## src/rtl/encoder_8_3_scan.sv

```systemverilog
// Sequential 8-to-3 priority encoder: captures a request vector and emits the
// index of every set bit, one per valid/ready transfer, then pulses done.
module encoder_8_3_scan #(
    parameter int HIGH_FIRST = 1
) (
    input  logic       clk,
    input  logic       reset,
    input  logic [7:0] req,
    input  logic       load,
    input  logic       ready,
    output logic [2:0] code,
    output logic       valid,
    output logic       busy,
    output logic       done,
    output logic       empty
);

    typedef enum logic [1:0] {
        S_IDLE = 2'd0,
        S_SCAN = 2'd1,
        S_DONE = 2'd2
    } state_t;

    state_t     state, state_n;
    logic [7:0] pending, pending_n;
    logic [2:0] code_n;
    logic       valid_n, busy_n, done_n, empty_n;
    logic [7:0] remaining;

    // Index of the bit that is serviced next under the configured priority.
    function automatic logic [2:0] prio_idx(input logic [7:0] v);
        logic [2:0] idx;
        idx = 3'd0;
        if (HIGH_FIRST != 0) begin
            for (int i = 0; i < 8; i++) begin
                if (v[i]) idx = 3'(i);
            end
        end else begin
            for (int i = 7; i >= 0; i--) begin
                if (v[i]) idx = 3'(i);
            end
        end
        return idx;
    endfunction

    assign remaining = pending & ~(8'b1 << code);

    always_comb begin
        state_n   = state;
        pending_n = pending;
        code_n    = code;
        valid_n   = valid;
        busy_n    = busy;
        done_n    = 1'b0;
        empty_n   = 1'b0;
        case (state)
            S_IDLE: begin
                valid_n = 1'b0;
                busy_n  = 1'b0;
                if (load) begin
                    busy_n = 1'b1;
                    if (req != 8'h00) begin
                        pending_n = req;
                        code_n    = prio_idx(req);
                        valid_n   = 1'b1;
                        state_n   = S_SCAN;
                    end else begin
                        done_n  = 1'b1;
                        empty_n = 1'b1;
                        state_n = S_DONE;
                    end
                end
            end
            S_SCAN: begin
                // code is already registered, so a transfer only has to look one bit ahead.
                if (valid && ready) begin
                    pending_n = remaining;
                    if (remaining != 8'h00) begin
                        code_n = prio_idx(remaining);
                    end else begin
                        valid_n = 1'b0;
                        done_n  = 1'b1;
                        state_n = S_DONE;
                    end
                end
            end
            S_DONE: begin
                valid_n = 1'b0;
                busy_n  = 1'b0;
                state_n = S_IDLE;
            end
            default: begin
                valid_n   = 1'b0;
                busy_n    = 1'b0;
                pending_n = 8'h00;
                state_n   = S_IDLE;
            end
        endcase
    end

    always_ff @(posedge clk or posedge reset) begin
        if (reset) begin
            state   <= S_IDLE;
            pending <= 8'h00;
            code    <= 3'd0;
            valid   <= 1'b0;
            busy    <= 1'b0;
            done    <= 1'b0;
            empty   <= 1'b0;
        end else begin
            state   <= state_n;
            pending <= pending_n;
            code    <= code_n;
            valid   <= valid_n;
            busy    <= busy_n;
            done    <= done_n;
            empty   <= empty_n;
        end
    end

endmodule

```

## config.mk

```make
export PLATFORM = ihp-sg13g2
export DESIGN_NAME = encoder_8_3_scan
export DESIGN_NICKNAME = d
export VERILOG_FILES = /design/src/rtl/encoder_8_3_scan.sv
export SDC_FILE = /design/constraint.sdc
export NUM_CORES = 1
export LEC_CHECK = 0
export ABC_AREA = 1
export BUFFER_PORTS_ARGS = -buffer_cell sg13g2_buf_4
export CAP_MARGIN = 20
export CORE_AREA = 20 20 83 86
export CTS_CLUSTER_DIAMETER = 200
export DETAILED_ROUTE_END_ITERATION = 8
export DIE_AREA = 0 0 103 106
export PLACE_DENSITY = 0.67
export SLEW_MARGIN = 20
export SYNTH_ARGS = -nofsm -noshare
export SYNTH_HDL_FRONTEND = slang
export SYNTH_SLANG_ARGS = --single-unit
```

## constraint.sdc

```tcl
create_clock -name clk -period 1.7 [get_ports clk]
set_input_delay 0.17 -clock clk [delete_from_list [all_inputs] [get_ports clk]]
set_output_delay 0.17 -clock clk [all_outputs]
set_load 0.05 [all_outputs]
```

Yosys cells after proc, flatten, opt, wreduce, memory -nomap -nowiden --
Cells that the tools add are included.
Word-level totals: register bits after elaboration 17, input bits 12, output and inout bits 7, logic and storage cells 68
Cells by class: equal/unequal tests 7, shifts and indexed selects 1, muxes and demuxes 41, bitwise operators 3, reduce and logical (&&, ||, !) cells 9
Operators with widths (number):
- 3-bit two-way mux | 16
- 8-bit two-way mux | 3
- 8-bit case mux with 3 select lines | 1
- 8-bit nonzero test | 2
- 1-bit two-way mux | 12
- 2-bit inequality test (second input constant) | 5
- 8-bit AND | 1
- 2-bit two-way mux | 4
- 8-bit NOT | 1
- 1-bit by 3-bit left shift with 8-bit output (first input constant) | 1
- 1-bit case mux with 2 select lines | 3
- 3-bit case mux with 2 select lines | 1
- 5-bit AND reduction | 1
- 2-bit case mux with 2 select lines | 1
- 4-bit AND reduction | 1
- 3-bit AND reduction | 1
- 2-bit by 1-bit equality test with 1-bit output (second input constant) | 1
- 2-bit equality test (second input constant) | 1
- 2-bit zero test | 1
- 2-bit AND reduction | 1
- 2-bit nonzero test | 1
- 1-bit logical AND | 1
- 1-bit NOT | 1

Depth between registers and ports, before layout --
Gate-level depths: netlist of the first run.
depth after elaboration 13, mapped depth 11, gate-level depth less buffers 11

Worst setup path before layout of the first run --
No wires, ideal clock.
kind flip-flop to flip-flop, start reg code[1], end reg done, library setup time 135 ps, data arrival time 1013 ps, data required time 1565 ps, setup slack 552 ps, cell stages (with the launch flop) 7, buffers on the path 0, period minus slack after synthesis 1148 ps, path through dfrbpq_1 -> nand3_1 -> nand2_1 -> nand2_1 -> nor2_2 -> nand4_1 -> o21ai_1
On the way: longest elaborated chain between the ends 7
Ends and longest elaborated chain:
- start, declared | RTL line 11 | output logic [2:0] code,
- start signal, assigned | RTL line 113 | code <= code_n;
- 1-bit by 3-bit left shift with 8-bit output | RTL line 46 | assign remaining = pending & ~(8'b1 << code);
- 8-bit NOT | RTL line 46
- 8-bit AND | RTL line 46
- 8-bit nonzero test | RTL line 78 | if (remaining != 8'h00) begin
- 1-bit two-way mux | RTL line 78
- 1-bit two-way mux | RTL line 76 | if (valid && ready) begin
- 1-bit case mux with 2 select lines | RTL line 56 | case (state)
- net done_n | RTL line 27 | logic valid_n, busy_n, done_n, empty_n;
- end signal, assigned | RTL line 116 | done <= done_n;
- end, declared | RTL line 14 | output logic done,
The timed path passes the listed nets, and every way through them passes these cells. A chain may end at the register's enable or synchronous reset.

Worst setup path after layout of the first run --
start reg code[1], end reg code[1]
On the way: longest elaborated chain between the ends 12, elaborated cells on any way between the ends 15, classes of those cells eq/ne (1); shift (1); mux (9); bitwise (2); reduce/logical (2)
Ends and longest elaborated chain:
- 1-bit by 3-bit left shift with 8-bit output * | RTL line 46
- 8-bit NOT * | RTL line 46
- 8-bit AND * | RTL line 46
- 3-bit two-way mux (6 in series) | RTL line 36 | if (v[i]) idx = 3'(i);
- 3-bit two-way mux | RTL line 78
- 3-bit two-way mux | RTL line 76
- 3-bit case mux with 2 select lines | RTL line 56
Every way passes the cells marked *; elsewhere a longest branch is shown, timed or not. The select of a mux whose other input is x is not followed.

==> results.txt, run 1 <==
----------------------------------------------------
[Outcome]
  Status ... finished clean

[Clock tree]
  Number of levels in the clock H-tree ... 2
  Number of resized instances in the post-cts repair step ... 0
  Total clock buffers created by CTS ... 5
  CTS Hold Buffers Added ... 0
  Clock tree from TritonCTS ... done
  Clock transition at path regs ... 0.05 ns
  Root Driver ... buf_2
  Worst skew pair latency ... 0.20 ns
  Postcts setup bufs ... 0
  Clock Path Buffers ... 2
  Number of clock sinks seen by CTS ... 17

[Timing]
  Final TNS setup ... 0 ns
  Maximum operating frequency ... 799 MHz
  Number of pins with negative max-slew slack in the final report ... 0
  Worst setup slack after layout ... 0.449 ns
  Smallest hold slack ... 0.167 ns
  Pins over their fanout limit ... 0
  Crit share post-route ... 73.6%
  Final Hold Vio Count ... 0
  Worst slew margin ... between 80% and 90%
  Min cycle time layout ... 1.25 ns
  Setup repair after global routing missed its margin ... false
  Tightest Pin Transition ... 0.253 ns
  Worst clock skew ... about 0.0042 ns
  Count of endpoints failing setup in the final report ... 0

[Yosys]
  Post-Syn Area per Cell ... 13.5 sq um
  Number of warnings reported in the yosys synthesis log ... 1
  Post-synth net total ... 150
  Synthesized flop and latch total ... 17
  Fraction of the yosys area taken by sequential cells ... 44.6%
  Syn Std Cell Area ... 1870 sq um
  Number of distinct library cells after synthesis ... 21
  Synthesized instance count ... 138

[Worst setup path]
  Type of the worst setup path ... reg2reg
  CP max stage delay ... 0.19 ns
  Element type at the critical path start ... flip-flop
  Critical Path End Type ... flip-flop
  Cell breakdown of the critical path ... buf_1, inv_1, nand3_1, nand2_1, nand2_1, nor2_2, nand3_1, nand2_1, nand2_1, o21ai_1
  Required time of the critical path ... 1.76 ns
  Maximum fanout along the worst path ... 8
  Critical path's most frequent cell ... nand2_1
  Arrival time at the worst endpoint ... 1.31 ns
  Slowest cell on the critical path ... dfrbpq_1

[Routing]
  Amount of wire on Metal3 after detailed routing ... 1750 um
  Number of antenna-violating nets in the routed design ... 0
  Routed length per placed instance ... 21.1 um
  Initial DRC Count ... 82
  Pre-antenna DRT Iters ... 4
  Vias post-DR ... around 990
  Metal2 wire length ... between 1500 and 2000 um
  Routed wire length ... 3550 um
  Via density per instance ... between 5 and 6
  Metal4 Wirelength ... 119 um
  Remaining DRCs ... 0

[Floorplanning]
  Rows ... 16
  Number of primary I/O pins ... 19
  Die area ... 10900 sq um
  Area of the placeable core ... 3770 sq um
  Tap Cells ... 0
  Die Y-Extent ... 106 um
  Horiz. Die Dim ... 103 um
  Initial Utilization ... 49.5%

[Power]
  Pwr Total ... 1.78 mW
  Gate power share ... 44.5%
  Portion of total power attributed to sequential cells ... about 46%
  Clock network fraction of total power ... 9.1%
  NetSw ... ~670 uW
  Cell-internal power ... 1.12 mW
  Worst ir drop on vdd ... 0.00451 V
  Power density over the cells ... 809 nW/um^2
  Cell leakage power ... ~110 nW
  Proportion of total power due to net switching ... 37.4%

[Min path]
  Type of the tightest min-delay check ... in2reg

[Finish]
  Layout cell share with drive strength beyond 1 ... roughly 18%
  Final layout net count ... 179
  Antenna Diode Count ... 0
  Synth-to-Final Area Change ... 17.9%

[Global routing]
  Global-route wire length before repair ... 5930 um
  GRT Overall Usage ... 5.16%
  Number of antenna violations at the first check in global routing ... 0
  Via count of the first global-routing pass ... 1011
  Pin count of the biggest net entering global routing ... 9
  Global route total overflow ... 0

[Placed design]
  I/O Buffers ... 18
  Minimum setup slack after placement ... 0.453 ns
  Half-perimeter wire length after placement ... 2840 um
  Placer congestion estimate ... 0.510

[Flow run]
  Number of violations of the max-capacitance limit ... 0

----------------------------------------------------
==> cell usage in the layout (no fill, tap or decap), drive strengths merged <==
master,count
mux2,4
inv,16
a22oi,4
nor2b,3
nor2,16
dfrbpq,17
o21ai,16
buf,29
nor3,3
a21oi,2
nand2b,1
nand4,1
nand2,44
nand3b,1
nand3,10
a21o,1
==> power by group through the flow <==
| stage | Clock, mW | Sequential [mW] | Combinational, mW |
|---|---|---|---|
| floorplan | 0 | 0.926 | 0.497 |
| global placement | 0 | 0.834 | 0.784 |
| detailed placement | 0 | 0.837 | 0.788 |
| CTS | 0.167 | 0.827 | 0.792 |
| global route | 0.180 | 0.842 | 0.885 |
| finish | 0.161 | 0.826 | 0.794 |
==> synthesized netlist by cell type <==
cell       n  area, sq um
nor3_1     2         18.1
buf_2      1         9.07
nand2_1   44          319
nor2b_1    3         27.2
nand3b_1   1         12.7
a21o_1     1         12.7
inv_4      1         10.9
o21ai_1   16          145
nor2_2     3         32.7
a22oi_1    4         43.4
nand4_1    1         10.9
dfrbpq_1  17          833
nand2b_1   1         9.07
inv_2      2         14.5
nand3_1   10         90.7
nor2_1    13         94.3
a21oi_1    2         18.1
nor3_2     1         16.3
buf_8      1         23.6
inv_1     10         54.4
mux2_1     4         72.6
==> layer usage <==
layer	GRT usage, %	share of wire, %	vias to the layer above
Metal2	12.3	47	454
Metal1	-	-	522
Metal3	8.82	49	15
Metal5	0	0	-
Metal4	0	3.3	0
==> worst max-delay path: cells and delay by family, from the launching register on <==
kind / cells / cell delay [ns]
compound gates: 1 / 0.06
simple gates: 7 / 0.66
buf+inv: 2 / 0.21
flops: 1 / 0.19
==> cell type report <==
| class | count | area (sq um) |
|---|---|---|
| clock buffer | 5 | 45.4 |
| clock inverter | 3 | 16.3 |
| fill | 220 | 1570 |
| inverter | 13 | 79.8 |
| multi-input combinational | 106 | 924 |
| sequential | 17 | 833 |
| timing repair buffer | 24 | 305 |
==> final timing paths <==
kind | end | from | slack [ns] | cells after the start
worst max-delay path | code[1]$_DFFE_PP0P_ | code[1]$_DFFE_PP0P_ | 0.45 | 10
worst min-delay path | empty$_DFF_PP0_ | load | 0.17 | 3
worst max register to register | code[1]$_DFFE_PP0P_ | code[1]$_DFFE_PP0P_ | 0.45 | 10
worst min register to register | pending[1]$_DFFE_PP0P_ | pending[1]$_DFFE_PP0P_ | 0.30 | 2
max in group asynchronous | pending[0]$_DFFE_PP0P_ | reset | 1.13 | 3
min in group asynchronous | pending[7]$_DFFE_PP0P_ | reset | 0.24 | 2
==> cells by family (layout without fill, tap and decap cells) <==
family	count (synthesis)	in the layout	synth area share, %
AOI/OAI and AO/OA	23	23	11.7
buffers and inverters	15	45	6.02
DFF	17	17	44.6
and+or+nand+nor	79	79	33.8
muxes	4	4	3.88
==> state kept, by name, indices dropped and copies added (netlist names) <==
| register | cells |
|---|---|
| done | 1 |
| pending | 8 |
| code | 3 |
| state | 2 |
| empty | 1 |
| valid | 1 |
| busy | 1 |
==> metrics by stage <==
| step | cell area [sq um] | cells | util [%] |
|---|---|---|---|
| final | 2200 | 168 | 58.4 |
| after global routing | 2200 | 168 | 58.4 |
| after CTS | 2200 | 168 | 58.4 |
| after detailed placement | 2140 | 160 | 56.7 |
| after global placement | 2140 | 160 | 56.7 |
| after floorplan | 1870 | 138 | - |
Power figures use the tool's default switching activity.
==> inputs of run 2 (changes only) <==
==> constraint.sdc (replaced) <==
create_clock -name clk -period 1.3 [get_ports clk]
set_input_delay 0.13 -clock clk [delete_from_list [all_inputs] [get_ports clk]]
set_output_delay 0.13 -clock clk [all_outputs]
set_load 0.05 [all_outputs]
==> run 2 against run 1 <==
  * Die area unchanged
  * Highest routed layer unchanged
  * Largest cell class unchanged
  * Design area up 1.6%
  * Cell count up 1.2%
  * Largest power group unchanged
  * Power up 32%
  * Critical endpoint is now pending[4]$_DFFE_PP0P_
==> results.txt, run 2 (synthesis results as in run 1) <==
----------------------------------------------------
[Power]
  Power density over the cells ... 1050 nW/um^2 (was 809 nW/um^2)
  Worst ir drop on vdd ... 0.00908 V (was 0.00451 V)
  Cell leakage power ... 104 nW (was 108 nW)
  Pwr Total ... 2.35 mW (was 1.78 mW)

[Clock tree]
  Total clock buffers created by CTS ... 5 (unchanged)
  CTS Hold Buffers Added ... 0 (unchanged)
  Number of clock sinks seen by CTS ... 17 (unchanged)
  Clock Path Buffers ... 2 (unchanged)
  Root Driver ... buf_2 (unchanged)
  Clock transition at path regs ... 0.06 ns (was 0.05 ns)
  Worst skew pair latency ... 0.19 ns (was 0.20 ns)
  Clock tree from TritonCTS ... done (unchanged)
  Number of levels in the clock H-tree ... 2 (unchanged)

[Floorplanning]
  Tap Cells ... 0 (unchanged)
  Die area ... 10900 sq um (unchanged)
  Initial Utilization ... 49.5% (unchanged)
  Area of the placeable core ... 3770 sq um (unchanged)
  Number of primary I/O pins ... 19 (unchanged)
  Horiz. Die Dim ... 103 um (unchanged)
  Rows ... 16 (unchanged)
  Die Y-Extent ... 106 um (unchanged)

[Worst setup path]
  Cell count of the worst reg-to-reg path ... 7 (was 10)
  Endpoint of the most critical register-to-register path ... pending[4]$_DFFE_PP0P_ (was code[1]$_DFFE_PP0P_)
  Maximum fanout along the worst path ... 7 (was 8)
  Critical Path End Type ... flip-flop (unchanged)
  Critical register-to-register path startpoint ... state[1]$_DFFE_PP0P_ (was code[1]$_DFFE_PP0P_)
  Required time of the critical path ... 1.37 ns (was 1.76 ns)
  Arrival time at the worst endpoint ... 1.26 ns (was 1.31 ns)
  FF-to-FF setup slack ... 0.11 ns (was 0.45 ns)
  Element type at the critical path start ... flip-flop (unchanged)
  Type of the worst setup path ... reg2reg (unchanged)

[Global routing]
  Global-route wire length before repair ... 5870 um (was 5930 um)
  Number of antenna violations at the first check in global routing ... 0 (unchanged)
  Global route total overflow ... 0 (unchanged)
  GRT Overall Usage ... 5.05% (was 5.16%)
  Via count of the first global-routing pass ... 1007 (was 1011)
  Pin count of the biggest net entering global routing ... 9 (unchanged)

[Outcome]
  Status ... finished clean (unchanged)

[Min path]
  Source of the worst hold timing path ... load (unchanged)
  Min-Delay Endpoint ... empty$_DFF_PP0_ (unchanged)
  Worst hold path depth ... 3 (unchanged)
  Type of the tightest min-delay check ... in2reg (unchanged)

[Finish]
  Final layout net count ... 181 (was 179)
  Final core utilization ... 59.3% (was 58.4%)
  Antenna Diode Count ... 0 (unchanged)
  Most common library cell in the layout ignoring fill and taps ... nand2_1 (unchanged)
  Post-route non-filler standard cell count ... 170 (was 168)
  Largest registers ... pending: 8 flops, code: 3 flops, state: 2 flops (unchanged)
  Total of fill cells in the finished design ... 228 (was 220)
  Flip-flop count of the largest register after layout ... 8 (unchanged)
  Commonest cells after routing, fill and taps aside ... nand2_1 (41), buf_4 (18), o21ai_1 (16), dfrbpq_1 (14), inv_1 (13) (was nand2_1 (44), buf_4 (18), dfrbpq_1 (17), o21ai_1 (16))
  Layout cell share with drive strength beyond 1 ... 21.8% (was 17.9%)
  Synth-to-Final Area Change ... 19.7% (was 17.9%)
  Register with the most flip-flops ... pending (unchanged)

[Timing]
  Worst clock skew ... 0.00508 ns (was 0.00424 ns)
  Maximum operating frequency ... 840 MHz (was 799 MHz)
  Pins over their fanout limit ... 0 (unchanged)
  Smallest hold slack ... 0.122 ns (was 0.167 ns)
  Worst slew margin ... 85.5% (was 89.9%)
  Min cycle time layout ... 1.19 ns (was 1.25 ns)
  Number of pins with negative max-slew slack in the final report ... 0 (unchanged)
  Tightest Pin Transition ... 0.365 ns (was 0.253 ns)
  Final TNS setup ... 0 ns (unchanged)
  Final Hold Vio Count ... 0 (unchanged)
  Crit share post-route ... 91.6% (was 73.6%)
  Count of endpoints failing setup in the final report ... 0 (unchanged)

[Routing]
  Initial DRC Count ... 96 (was 82)
  Vias post-DR ... 993 (was 991)
  Number of antenna-violating nets in the routed design ... 0 (unchanged)
  Routed wire length ... 3480 um (was 3550 um)
  Remaining DRCs ... 0 (unchanged)
  Routed length per placed instance ... 20.5 um (was 21.1 um)
  Pre-antenna DRT Iters ... 4 (unchanged)
  Via density per instance ... 5.84 (was 5.90)

[Flow run]
  Number of violations of the max-capacitance limit ... 0 (unchanged)

[Placed design]
  I/O Buffers ... 18 (unchanged)
  Half-perimeter wire length after placement ... 2850 um (was 2840 um)
  Dpl cells ... 162 (was 160)
  Placer congestion estimate ... 0.508 (was 0.510)

----------------------------------------------------
[run 2: cell types whose count changed in the layout (fill, tap and decap cells not counted), sizes merged]
cell / delta
buf: +2
[run 2: final cells by class]
| class | count | area, sq um | share of cell area [%] |
|---|---|---|---|
| multi-input cells | 106 | 938 | 41.9 |
| flip-flops and latches | 17 | 838 | 37.5 |
| clock buffers | 5 | 45.4 | 2.03 |
| clock inverters | 3 | 16.3 | 0.730 |
| inverters | 13 | 79.8 | 3.57 |
| repair buffers | 26 | 319 | 14.3 |
[run 2: worst max path at each step]
| stage | startpoint | to | slack (ns) | cells after the start |
|---|---|---|---|---|
| detailed placement | code[1]$_DFFE_PP0P_ | state[1]$_DFFE_PP0P_ | 0.06 | 7 |
| global placement | code[1]$_DFFE_PP0P_ | code[0]$_DFFE_PP0P_ | 0.09 | 10 |
| CTS | code[1]$_DFFE_PP0P_ | code[0]$_DFFE_PP0P_ | 0.04 | 10 |
| global route | code[1]$_DFFE_PP0P_ | state[1]$_DFFE_PP0P_ | -0.009 | 7 |
| floorplan | code[1]$_DFFE_PP0P_ | done$_DFF_PP0_ | 0.15 | 6 |
| finish | state[1]$_DFFE_PP0P_ | pending[4]$_DFFE_PP0P_ | 0.11 | 7 |
[run 2: report_power, final]
part | total [mW] | switching, mW | internal [mW]
Clock | 0.200 | 0.117 | 0.0831
Combinational | 1.05 | 0.640 | 0.406
Sequential | 1.11 | 0.112 | 0.996
[run 2: stage by stage]
stage / area (sq um) / setup slack, ns
6_report: 2240 / 0.109
4_1_cts: 2220 / 0.0442
3_3_place_gp: 2160 / 0.0858
5_1_grt: 2240 / -0.00931
2_1_floorplan: 1870 / 0.152
3_5_place_dp: 2160 / 0.0562
[run 2: metal layers]
| layer | share of wire [%] | global-route usage [%] | wire (um) | up-vias |
|---|---|---|---|---|
| Metal1 | - | - | - | 529 |
| Metal2 | 45 | 12.0 | 1580 | 437 |
| Metal3 | 49 | 8.43 | 1700 | 27 |
| Metal4 | 5.8 | 0.368 | 201 | 0 |
| Metal5 | 0 | 0 | 0 | - |
[run 2: worst max-delay path: stages, from the launching register on]
cell,delay (ns)
dfrbpq_1,0.23
nor2_2,0.07
inv_4,0.03
nor2_1,0.04
nor2_1,0.07
nand3_1,0.32
buf_1,0.20
o21ai_1,0.10
[run 2: timing repair]
item                       in CTS  in global routing
setup buffers                   0                  0
gates resized for setup         0                  7
setup endpoints to repair       0                  7
hold endpoints to repair        0                  0
==> inputs of run 3 (changes only) <==
--- a/config.mk
+++ b/config.mk
@@ -12,6 +12,7 @@
 export CTS_CLUSTER_DIAMETER = 200
 export DETAILED_ROUTE_END_ITERATION = 8
 export DIE_AREA = 0 0 103 106
+export MAX_ROUTING_LAYER = Metal4
 export PLACE_DENSITY = 0.67
 export SLEW_MARGIN = 20
 export SYNTH_ARGS = -nofsm -noshare
==> run 3 against run 2 <==
  * Maximum frequency grew 1.5%
  * Combinational power is essentially flat
  * Sequential power is essentially flat
  * Count of clock-buffer cells in the layout is the same
  * Clock skew is essentially flat
  * Critical path type unchanged
  * Via count shrank 0.70%
  * Critical path depth is the same
  * Sequential share of layout area is the same
  * First-iteration DRC count shrank 28%
  * Die area is the same
  * Largest cell class unchanged
  * Setup slack gained 0.017 ns
  * Core utilization is the same
==> results.txt, run 3 (synthesis results as in run 1) <==
----------------------------------------------------
[Worst setup path]
  Maximum fanout along the worst path ... 7 (unchanged)
  FF-to-FF setup slack ... 0.13 ns (was 0.11 ns)
  Critical Path End Type ... flip-flop (unchanged)
  Critical register-to-register path startpoint ... state[1]$_DFFE_PP0P_ (unchanged)
  Arrival time at the worst endpoint ... 1.24 ns (was 1.26 ns)
  Critical Path End ... pending[4]$_DFFE_PP0P_ (unchanged)
  Endpoint of the most critical register-to-register path ... pending[4]$_DFFE_PP0P_ (unchanged)
  Cell count of the worst reg-to-reg path ... 7 (unchanged)
  Type of the worst setup path ... reg2reg (unchanged)
  Element type at the critical path start ... flip-flop (unchanged)
  Worst Setup SP ... state[1]$_DFFE_PP0P_ (unchanged)
  Required time of the critical path ... 1.37 ns (about the same)

[Timing]
  Smallest hold slack ... 0.118 ns (was 0.122 ns)
  Worst slew margin ... 85.8% (was 85.5%)
  Maximum operating frequency ... 852 MHz (was 840 MHz)
  Number of pins with negative max-slew slack in the final report ... 0 (unchanged)
  Crit share post-route ... 90.2% (was 91.6%)
  Pins over their fanout limit ... 0 (unchanged)
  Tightest Pin Transition ... 0.357 ns (was 0.365 ns)
  Min cycle time layout ... 1.17 ns (was 1.19 ns)
  Final Hold Vio Count ... 0 (unchanged)
  Count of endpoints failing setup in the final report ... 0 (unchanged)
  Worst setup slack after layout ... 0.127 ns (was 0.109 ns)
  Worst clock skew ... 0.00483 ns (was 0.00508 ns)

[Global routing]
  Via count of the first global-routing pass ... 1013 (was 1007)
  GRT Overall Usage ... 7.09% (was 5.05%)
  Pin count of the biggest net entering global routing ... 9 (unchanged)
  Number of antenna violations at the first check in global routing ... 0 (unchanged)
  Global-route wire length before repair ... 5860 um (was 5870 um)
  Global route total overflow ... 0 (unchanged)

[Finish]
  Largest registers ... pending: 8 flops, code: 3 flops, state: 2 flops (unchanged)
  Flip-flop count of the largest register after layout ... 8 (unchanged)
  Antenna Diode Count ... 0 (unchanged)
  Layout cell share with drive strength beyond 1 ... 21.8% (unchanged)
  Synth-to-Final Area Change ... 19.7% (unchanged)
  Register with the most flip-flops ... pending (unchanged)
  Most common library cell in the layout ignoring fill and taps ... nand2_1 (unchanged)
  Final layout net count ... 181 (unchanged)
  Final core utilization ... 59.3% (unchanged)
  Commonest cells after routing, fill and taps aside ... nand2_1 (41), buf_4 (18), o21ai_1 (16), dfrbpq_1 (14), inv_1 (13) (unchanged)

[Clock tree]
  Clock tree from TritonCTS ... done (unchanged)
  Number of resized instances in the post-cts repair step ... 0 (unchanged)
  Total clock buffers created by CTS ... 5 (unchanged)
  Worst skew pair latency ... 0.19 ns (about the same)
  Number of levels in the clock H-tree ... 2 (unchanged)
  Number of clock sinks seen by CTS ... 17 (unchanged)
  Root Driver ... buf_2 (unchanged)
  Clock transition at path regs ... 0.06 ns (about the same)
  Clock Path Buffers ... 2 (unchanged)
  CTS Hold Buffers Added ... 0 (unchanged)
  Postcts setup bufs ... 0 (unchanged)

[Floorplanning]
  Number of primary I/O pins ... 19 (unchanged)
  Horiz. Die Dim ... 103 um (unchanged)
  Die area ... 10900 sq um (unchanged)
  Die Y-Extent ... 106 um (unchanged)
  Initial Utilization ... 49.5% (unchanged)
  Rows ... 16 (unchanged)
  Area of the placeable core ... 3770 sq um (unchanged)
  Tap Cells ... 0 (unchanged)

[Routing]
  Initial DRC Count ... 69 (was 96)
  Pre-antenna DRT Iters ... 4 (unchanged)
  Via density per instance ... 5.80 (was 5.84)
  Routed length per placed instance ... 20.7 um (was 20.5 um)
  Number of antenna-violating nets in the routed design ... 0 (unchanged)
  Routed wire length ... 3520 um (was 3480 um)
  Remaining DRCs ... 0 (unchanged)
  Vias post-DR ... 986 (was 993)

[Placed design]
  Placer congestion estimate ... 0.634 (was 0.508)
  I/O Buffers ... 18 (unchanged)
  Half-perimeter wire length after placement ... 2850 um (unchanged)
  Minimum setup slack after placement ... 0.0562 ns (unchanged)

[Flow run]
  Number of violations of the max-capacitance limit ... 0 (unchanged)

[Min path]
  Type of the tightest min-delay check ... in2reg (unchanged)
  Source of the worst hold timing path ... load (unchanged)

[Power]
  Worst ir drop on vdd ... 0.00906 V (was 0.00908 V)
  Power density over the cells ... 1050 nW/um^2 (about the same)
  Pwr Total ... 2.36 mW (was 2.35 mW)
  Cell leakage power ... 104 nW (unchanged)

[Outcome]
  Status ... finished clean (unchanged)

----------------------------------------------------
-- run 3: power by group --
group | total, mW | switching, mW | internal (mW)
logic | 1.05 | 0.640 | 0.406
registers | 1.11 | 0.112 | 0.996
clock network | 0.203 | 0.119 | 0.0831
-- run 3: metal layers --
layer	share of wire, %	global-route usage (%)	wire length (um)	vias up
Metal5	0	-	0	-
Metal4	4.1	0.368	144	0
Metal3	49	8.76	1710	23
Metal2	47	11.5	1670	436
Metal1	-	-	-	527
-- run 3: area by class of cell --
type                            instances  area [sq um]
Clock buffer                            5          45.4
Fill cell                             228          1540
Inverter                               13          79.8
Multi-Input combinational cell        106           938
Timing Repair Buffer                   26           319
Clock inverter                          3          16.3
Sequential cell                        17           838
-- run 3: how the worst min path moves through the flow --
stage,end,cells after the start
global route,empty$_DFF_PP0_,3
CTS,empty$_DFF_PP0_,3
finish,empty$_DFF_PP0_,3
detailed placement,pending[7]$_DFFE_PP0P_,2
global placement,pending[5]$_DFFE_PP0P_,2
floorplan,empty$_DFF_PP0_,2
-- run 3: critical path, cell delays in order, from the launching register on --
cell	delay (ns)
dfrbpq_1	0.23
nor2_2	0.07
inv_4	0.03
nor2_1	0.04
nor2_1	0.07
nand3_1	0.31
buf_1	0.20
o21ai_1	0.10
-- run 3: per-stage QoR --
| stage | std cells | cell area, sq um | TNS (ns) |
|---|---|---|---|
| after floorplan | 138 | 1870 | 0 |
| after global placement | 162 | 2160 | 0 |
| after detailed placement | 162 | 2160 | 0 |
| after CTS | 170 | 2220 | 0 |
| after global routing | 170 | 2240 | -0.0124 |
| final | 170 | 2240 | 0 |
